--- config.mk ---
export PLATFORM = ihp-sg13g2
export DESIGN_NAME = seg7_multi_digit_driver
export DESIGN_NICKNAME = d
export VERILOG_FILES = /design/src/rtl/seg7_multi_digit_driver.sv
export SDC_FILE = /design/constraint.sdc
export NUM_CORES = 1
export LEC_CHECK = 0
export ABC_AREA = 1
export BUFFER_PORTS_ARGS = -buffer_cell sg13g2_buf_1
export CELL_PAD_IN_SITES_DETAIL_PLACEMENT = 1
export CELL_PAD_IN_SITES_GLOBAL_PLACEMENT = 2
export CORE_ASPECT_RATIO = 1.2
export CORE_MARGIN = 30
export CORE_UTILIZATION = 40
export DETAILED_ROUTE_END_ITERATION = 10
export GPL_TIMING_DRIVEN = 0
export PLACE_DENSITY_LB_ADDON = 0.1
export SETUP_SLACK_MARGIN = 0.3
export SYNTH_ARGS = -nofsm -noshare
export SYNTH_HDL_FRONTEND = slang
export SYNTH_SLANG_ARGS = --single-unit
--- constraint.sdc ---
create_clock -name clk -period 3.3 [get_ports clk]
set_clock_uncertainty 0.15 [all_clocks]
set_input_delay 0.33 -clock clk [delete_from_list [all_inputs] [get_ports clk]]
set_output_delay 0.33 -clock clk [all_outputs]
set_load 0.05 [all_outputs]
--- src/rtl/seg7_multi_digit_driver.sv ---
`default_nettype none
// ============================================================================
// Module  : seg7_multi_digit_driver
// Brief   : WIDTH-bit value to DIGITS active-low 7-segment digits, hex or
//           decimal (serial double-dabble), with blanking and overflow dashes.
// Revision: 1.0 - initial release
// ============================================================================
module seg7_multi_digit_driver #(
   parameter int WIDTH  = 6,
   parameter int DIGITS = 2
) (
   input  logic                  clk,
   input  logic                  rst,
   input  logic                  start,
   input  logic [WIDTH-1:0]      value,
   input  logic                  dec_mode,
   input  logic                  blank_lz,
   output logic                  busy,
   output logic                  done,
   output logic                  overflow,
   output logic [7*DIGITS-1:0]   seg_out
);

   localparam int BW = 4 * DIGITS;
   localparam int CW = $clog2(WIDTH + 1);
   localparam logic [6:0] c_blank = 7'b1111111;
   localparam logic [6:0] c_dash  = 7'b0111111;

   typedef enum logic [1:0] {
      S_IDLE   = 2'd0,
      S_SHIFT  = 2'd1,
      S_UPDATE = 2'd2
   } state_t;

   state_t                state_q;
   logic [WIDTH-1:0]      opnd_q;
   logic                  dec_q;
   logic                  blz_q;
   logic [BW-1:0]         bcd_q;
   logic                  sticky_q;
   logic [CW-1:0]         cnt_q;
   logic                  busy_q;
   logic                  done_q;
   logic                  ovf_q;
   logic [7*DIGITS-1:0]   seg_q;

   logic [BW-1:0]         bcd_adj;
   logic [BW-1:0]         bcd_d;
   logic [WIDTH-1:0]      opnd_d;
   logic                  carry_out;
   logic [BW-1:0]         hex_nib;
   logic                  hex_ovf;
   logic [BW-1:0]         nib;
   logic                  ovf_d;
   logic [7*DIGITS-1:0]   seg_d;
   logic                  lz_seen;

   function automatic logic [6:0] glyph(input logic [3:0] n);
      case (n)
         4'h0:    glyph = 7'b1000000;
         4'h1:    glyph = 7'b1111001;
         4'h2:    glyph = 7'b0100100;
         4'h3:    glyph = 7'b0110000;
         4'h4:    glyph = 7'b0011001;
         4'h5:    glyph = 7'b0010010;
         4'h6:    glyph = 7'b0000010;
         4'h7:    glyph = 7'b1111000;
         4'h8:    glyph = 7'b0000000;
         4'h9:    glyph = 7'b0010000;
         4'hA:    glyph = 7'b0001000;
         4'hB:    glyph = 7'b0000011;
         4'hC:    glyph = 7'b1000110;
         4'hD:    glyph = 7'b0100001;
         4'hE:    glyph = 7'b0000110;
         default: glyph = 7'b0001110;
      endcase
   endfunction

   // One double-dabble step: correct nibbles, then shift operand MSB into BCD.
   always_comb begin
      bcd_adj = bcd_q;
      for (int i = 0; i < DIGITS; i++) begin
         if (bcd_q[4*i +: 4] >= 4'd5) begin
            bcd_adj[4*i +: 4] = bcd_q[4*i +: 4] + 4'd3;
         end
      end
      {carry_out, bcd_d, opnd_d} = {bcd_adj, opnd_q, 1'b0};
   end

   generate
      if (WIDTH >= BW) begin : g_hex_trunc
         assign hex_nib = opnd_q[BW-1:0];
      end else begin : g_hex_ext
         assign hex_nib = {{(BW - WIDTH){1'b0}}, opnd_q};
      end

      if (WIDTH > BW) begin : g_hex_ovf
         assign hex_ovf = |opnd_q[WIDTH-1:BW];
      end else begin : g_hex_no_ovf
         assign hex_ovf = 1'b0;
      end
   endgenerate

   assign nib   = dec_q ? bcd_q : hex_nib;
   assign ovf_d = dec_q ? sticky_q : hex_ovf;

   // Scan from the top digit; digits before the first nonzero one may blank.
   always_comb begin
      seg_d   = '1;
      lz_seen = 1'b0;
      for (int i = DIGITS - 1; i >= 0; i--) begin
         if (nib[4*i +: 4] != 4'd0 || i == 0) begin
            lz_seen = 1'b1;
         end
         if (ovf_d) begin
            seg_d[7*i +: 7] = c_dash;
         end else if (blz_q && !lz_seen) begin
            seg_d[7*i +: 7] = c_blank;
         end else begin
            seg_d[7*i +: 7] = glyph(nib[4*i +: 4]);
         end
      end
   end

   always_ff @(posedge clk) begin
      if (rst) begin
         state_q  <= S_IDLE;
         opnd_q   <= '0;
         dec_q    <= 1'b0;
         blz_q    <= 1'b0;
         bcd_q    <= '0;
         sticky_q <= 1'b0;
         cnt_q    <= '0;
         busy_q   <= 1'b0;
         done_q   <= 1'b0;
         ovf_q    <= 1'b0;
         seg_q    <= '1;
      end else begin
         done_q <= 1'b0;
         busy_q <= (state_q == S_SHIFT);
         case (state_q)
            S_IDLE: begin
               if (start) begin
                  opnd_q   <= value;
                  dec_q    <= dec_mode;
                  blz_q    <= blank_lz;
                  bcd_q    <= '0;
                  sticky_q <= 1'b0;
                  cnt_q    <= '0;
                  state_q  <= dec_mode ? S_SHIFT : S_UPDATE;
               end
            end
            S_SHIFT: begin
               bcd_q    <= bcd_d;
               opnd_q   <= opnd_d;
               sticky_q <= sticky_q | carry_out;
               cnt_q    <= cnt_q + CW'(1);
               if (cnt_q == CW'(WIDTH - 1)) begin
                  state_q <= S_UPDATE;
               end
            end
            S_UPDATE: begin
               seg_q   <= seg_d;
               ovf_q   <= ovf_d;
               done_q  <= 1'b1;
               state_q <= S_IDLE;
            end
            default: state_q <= S_IDLE;
         endcase
      end
   end

   assign busy     = busy_q;
   assign done     = done_q;
   assign overflow = ovf_q;
   assign seg_out  = seg_q;

endmodule
`default_nettype wire

==> impl_metrics.json, run 1 <==
{
  "yosys.area_share.simple_pct": 28.1,
  "max_freq_mhz": 610,
  "std_cell_rows": 29,
  "maxCapViolations": 0,
  "run_status": "finished clean",
  "number_of_buffers_created_by_cts": 9,
  "crit_chain": "buf_16, buf_16, buf_1, o21ai_1, inv_1, nor2_1, a21oi_1, o21ai_1, nand2_1, nand2_1",
  "power_per_cell_area_nw_per_um2": 252,
  "setup.worst_path.start": "dec_q",
  "critical_path.endpoint_type": "flip-flop",
  "n_tap_cell": 0,
  "core_area_um2": 10200,
  "synth-xor-area-share_pct": 0.700,
  "min_delay_path_depth": 3,
  "synthesized_area_fraction_occupied_by_ao_oa_aoi_and_oai_cells_pct": 16.1,
  "grt_max_degree": 9,
  "setup_viol": 0,
  "critical-path-top-delay-family": "compound AO/OA/AOI/OAI gates",
  "synth_register_bits": 39,
  "post-route-min-period_ns": 1.64,
  "cts.reportedPaths.clkPinSlew_ns": 0.04,
  "gp_congestion": 0.491,
  "timing.critical_path.required_ns": 3.26,
  "worst_pin_slew_ns": 0.370,
  "main_combinational_cell_family_by_area_after_synthesis": "simple AND/OR/NAND/NOR gates",
  "power.static_leakage_nw": 312,
  "cts_hold_buf": 0,
  "report.final.slew_viol_count": 0,
  "route.final.wire_length_um": 8890,
  "final_layout_size_suffix_gt1_share_pct": 5.63,
  "rr_endpoint": "seg_out[2]",
  "fin_util_pct": 47.4,
  "clk_latency_ns": 0.23,
  "drcViolationCount": 0,
  "number_of_gates_given_a_new_drive_strength_after_cts": 0,
  "global_route.usage.metal2_pct": 12.6,
  "critical_path_s_slowest_cell": "o21ai_1",
  "yosys-top-cells-count": "nand2_1, dfrbpq_1, o21ai_1, inv_1, nor2_1",
  "timing.rr.start": "dec_q",
  "synth_most_common_cell": "nand2_1",
  "cp.depth": 10,
  "fanout_violations": 0,
  "post_drt_via_cell_ratio": 5.35,
  "timing.critical_path.from_type": "flip-flop",
  "timing.final.crit_share_pct": 49.6,
  "die_height_um": 172,
  "overall_global_routing_resource_usage_pct": 4.86,
  "effective_utilization_at_floorplan_pct": 40.8,
  "yosys_most_used_dff": "dfrbpq_1",
  "regToRegSetupSlack_ns": 1.66,
  "gr-total-overflow": 0,
  "setup_total_negative_slack_ns": 0,
  "yosys-mux-area-fraction_pct": 0,
  "total_buffers_and_inverters_traversed_by_the_critical_path": 4,
  "grt_pass1_vias": 2237,
  "netlist_instances": 308,
  "dieWidth_um": 153,
  "final_antenna_net_count": 0,
  "cts_tree": "built",
  "finalHoldViolCount": 0,
  "routed_length_per_placed_instance_um": 22.7,
  "clock_tree_root_buffer_cell": "buf_4",
  "drt-initial-drc-count": 92,
  "antenna_violations_before_repair": 0,
  "synthDominantCellAreaShare_pct": 46.1,
  "relSlewSlack_pct": 85.2,
  "num_vias": 2092,
  "timing.critical_path.slowest_cell_delay_ns": 0.32,
  "placed_cells": 381,
  "antenna-diode-count": 0,
  "rsz_0062_raised_after_global_routing": "no",
  "grt-busiest-layer": "Metal2",
  "yosys_warnings": 1,
  "layoutNonFillerInstCount": 391,
  "biggest_area_consumer_among_synthesized_cells": "dfrbpq_1",
  "critical_path_class": "reg2reg",
  "post_synth_instance_area_um2": 4150,
  "ys_top_cells_by_area": "dfrbpq_1, nand2_1, o21ai_1",
  "grt.metal3_usage_pct": 7.47,
  "dp_hpwl_um": 7120,
  "synthDistinctLibCells": 22,
  "detailedRoute.firstPassIterationCount": 4,
  "holdCritPathClass": "in2reg",
  "max-clock-path-buffers": 2,
  "dieArea_um2": 26200,
  "io_buffer_count": 26,
  "grt.metal4_usage_pct": 0,
  "worst-endpoint-arrival_ns": 1.60,
  "worst-r2r-cell-count": 10,
  "endpoint": "seg_out[2]",
  "first_pass_grt_wire_length_um": 14100,
  "critPathMaxFanout": 8,
  "ios": 28,
  "post-cts-setup-buffers": 0,
  "vdd.ir_drop.worst_v": 0.00188,
  "syn2layout_area_growth_pct": 16.1,
  "sequential_to_total_area_share_from_yosys_stat_pct": 46.1,
  "clock_sink_count": 39,
  "synth.avg_cell_area_um2": 13.5,
  "cts.htree.levels": 3,
  "nNetsFinal": 403
}
## per-stage QoR
step           setup WS, ns  cell area, um2  hold WS, ns  power [mW]
2_1_floorplan          2.06            4420        0.112       0.929
3_3_place_gp           1.85            4610        0.129       0.999
3_5_place_dp           1.66            4680        0.130        1.01
4_1_cts                1.64            4810        0.123        1.23
5_1_grt                1.44            4810        0.137        1.28
6_report               1.66            4810        0.136        1.21
## per-layer routing
layer	part of all wire [%]	vias to the layer above	routed length, um
Metal2	56	918	4960
Metal4	0.87	0	77
Metal3	43	17	3850
Metal5	0	-	0
Metal1	-	1157	-
## state kept, by name (all words and copies together) (netlist names), 2 cells and up
register and count:
seg_out 14, bcd_q 8, opnd_q 6, cnt_q 3, state_q 2
## placed cells by master, fill, tap and decap left out
| cell type | n |
|---|---|
| nor2_1 | 31 |
| xnor2_1 | 2 |
| dfrbpq_1 | 39 |
| a22oi_1 | 4 |
| nand2b_1 | 7 |
| nand4_1 | 1 |
| buf_2 | 2 |
| buf_1 | 41 |
| and3_1 | 1 |
| buf_8 | 1 |
| tiehi | 39 |
| nor2b_1 | 2 |
| nand2_1 | 76 |
| buf_16 | 2 |
| nor2_2 | 1 |
| o21ai_1 | 39 |
| inv_2 | 3 |
| nor3_1 | 9 |
| inv_1 | 32 |
| nand2_2 | 4 |
| buf_4 | 9 |
| a21oi_1 | 30 |
| nand3_1 | 16 |
## final cells by class
class	count	area (um2)
Tie cell	39	283
Inverter	34	191
Clock buffer	9	131
Sequential cell	39	1910
Fill cell	770	5340
Buffer	11	176
Timing Repair Buffer	35	254
Multi-Input combinational cell	223	1860
Clock inverter	1	5.44
## cells by family after synthesis
kind of cell           count (synthesis)
other                                  1
flip-flops                            39
XOR/XNOR                               2
buffers and inverters                 45
AND/OR/NAND/NOR                      148
AO/OA/AOI/OAI                         73
## worst min-delay path, cell delays in order
cell and delay (ns):
buf_1 0.07, inv_1 0.03, a21oi_1 0.05
## how the worst min path moves through the flow
stage,slack [ns],start,endpoint
floorplan,0.11,cnt_q[2],cnt_q[2]
global placement,0.13,blz_q,blz_q
detailed placement,0.13,blz_q,blz_q
CTS,0.12,dec_mode,dec_q
global route,0.14,dec_mode,dec_q
finish,0.14,dec_mode,dec_q
## power by group
part	internal (mW)	switching, mW	total (mW)
registers	0.690	0.0168	0.707
clock network	0.101	0.109	0.210
logic	0.0877	0.207	0.294
(Power assumes the default switching activity.)
==> inputs of run 2 (changes only) <==
--- a/config.mk
+++ b/config.mk
@@ -11,7 +11,7 @@
 export CELL_PAD_IN_SITES_GLOBAL_PLACEMENT = 2
 export CORE_ASPECT_RATIO = 1.2
 export CORE_MARGIN = 30
-export CORE_UTILIZATION = 40
+export CORE_UTILIZATION = 37
 export DETAILED_ROUTE_END_ITERATION = 10
 export GPL_TIMING_DRIVEN = 0
 export PLACE_DENSITY_LB_ADDON = 0.1
==> constraint.sdc (replaced) <==
create_clock -name clk -period 1.55 [get_ports clk]
set_clock_uncertainty 0.15 [all_clocks]
set_input_delay 0.155 -clock clk [delete_from_list [all_inputs] [get_ports clk]]
set_output_delay 0.155 -clock clk [all_outputs]
set_load 0.05 [all_outputs]
==> impl_metrics.json, run 2 (same netlist as run 1, synthesis figures left out) <==
{
  "run_status": "finished clean",
  "gp_congestion": 0.473,
  "place_area_um2": 4680,
  "detailedRoute.firstPassIterationCount": 4,
  "final_layout_size_suffix_gt1_share_pct": 15.7,
  "report.final.slew_viol_count": 0,
  "ios": 28,
  "regToRegSetupSlack_ns": 0.23,
  "die_height_um": 176,
  "power.static_leakage_nw": 324,
  "finalHoldViolCount": 0,
  "relSlewSlack_pct": 89.9,
  "rr_endpoint": "seg_out[1]",
  "final_antenna_net_count": 0,
  "timing.critical_path.required_ns": 1.51,
  "grt.metal4_usage_pct": 0,
  "post_drt_via_cell_ratio": 5.26,
  "grt-busiest-layer": "Metal2",
  "mostFrequentLayoutCell": "nand2_1",
  "effective_utilization_at_floorplan_pct": 38.1,
  "dp_hpwl_um": 7120,
  "setup_total_negative_slack_ns": 0,
  "min_delay_path_depth": 2,
  "clk_latency_ns": 0.23,
  "layout.cells.most_common_list": "nand2_1, buf_1, o21ai_1, tiehi, dfrbpq_1",
  "largest_reg_flops": 14,
  "number_of_buffers_created_by_cts": 9,
  "timing.critical_path.from_type": "flip-flop",
  "num_vias": 2240,
  "cts.htree.levels": 3,
  "antenna_violations_before_repair": 0,
  "fin_area_um2": 5360,
  "grt_pass1_vias": 2353,
  "drt-initial-drc-count": 83,
  "power.total_mw": 2.78,
  "rsz_0062_raised_after_global_routing": "yes",
  "io_buffer_count": 26,
  "cts.reportedPaths.clkPinSlew_ns": 0.05,
  "cts_tree": "built",
  "post-route-min-period_ns": 1.32,
  "grt_max_degree": 9,
  "routed_length_per_placed_instance_um": 23.1,
  "fin_util_pct": 49.2,
  "dieArea_um2": 27600,
  "std_cell_rows": 30,
  "critical_path_class": "reg2reg",
  "setup_viol": 0,
  "max_freq_mhz": 759,
  "critPathMaxFanout": 8,
  "nNetsFinal": 438,
  "core_area_um2": 10900,
  "maxCapViolations": 0,
  "clock_sink_count": 39,
  "holdCritPathClass": "in2reg",
  "drcViolationCount": 0,
  "min_delay_worst_endpoint": "busy",
  "power_per_cell_area_nw_per_um2": 519,
  "gr-total-overflow": 0,
  "n_tap_cell": 0,
  "vdd.ir_drop.worst_v": 0.00493,
  "timing.final.crit_share_pct": 85.0,
  "first_pass_grt_wire_length_um": 15200,
  "placed_cells": 381,
  "hold_start": "rst",
  "route.final.wire_length_um": 9830,
  "place_worst_setup_slack_ns": -0.0638,
  "dieWidth_um": 157,
  "global_route.usage.metal2_pct": 13.3,
  "worst-r2r-cell-count": 12,
  "clock_tree_root_buffer_cell": "buf_4",
  "fanout_violations": 0,
  "overall_global_routing_resource_usage_pct": 4.97,
  "syn2layout_area_growth_pct": 29.2,
  "critical_path.endpoint_type": "flip-flop",
  "max-clock-path-buffers": 2,
  "worst-endpoint-arrival_ns": 1.28,
  "timing.hold.ws_ns": 0.0103,
  "timing.rr.start": "dec_q",
  "post-route-worst-setup-slack_ns": 0.233,
  "layoutNonFillerInstCount": 426,
  "grt.metal3_usage_pct": 7.20,
  "antenna-diode-count": 0,
  "worst_pin_slew_ns": 0.252
}
-- run 2: critical path, cell delays in order (launching register included) --
cell and delay (ns):
dfrbpq_2 0.20, buf_16 0.08, buf_16 0.07, buf_16 0.07
o21ai_1 0.09, buf_4 0.14, buf_8 0.08, nor2_2 0.04
nor2_2 0.07, nand2b_1 0.06, nand3_1 0.04, nand2_1 0.06
nand2_1 0.03
-- run 2: routing by layer --
layer   wire (um)  share of wire, %
Metal3       4040                41
Metal4        157               1.6
Metal2       5630                57
Metal5          0                 0
-- run 2: how the worst max path moves through the flow --
stage | startpoint | end | slack [ns] | cells past startpoint
floorplan | dec_q | seg_out[0] | 0.31 | 9
global placement | dec_q | seg_out[2] | 0.14 | 9
detailed placement | dec_q | seg_out[2] | -0.06 | 10
CTS | dec_q | seg_out[0] | 0.27 | 11
global route | dec_q | seg_out[6] | 0.17 | 11
finish | dec_q | seg_out[1] | 0.23 | 12
-- run 2: timing repair --
item	in CTS	in global routing
hold buffers	3	0
gates resized for setup	36	19
setup buffers	22	10
endpoints found under the setup margin	33	27
pin swaps	14	8
endpoints found under the hold margin	3	0
-- run 2: layout make-up --
type                    instances  area, um2
repair buffers                 70        670
inverters                      34        201
flip-flops and latches         39       1920
tie cells                      39        283
plain buffers                  11        192
clock inverters                 1       5.44
fillers                       838       5530
multi-input cells             223       1960
clock buffers                   9        131
-- run 2: where the power goes --
part | internal, mW | switching (mW) | total [mW]
logic | 0.316 | 0.504 | 0.820
registers | 1.47 | 0.0353 | 1.51
clock network | 0.215 | 0.241 | 0.456
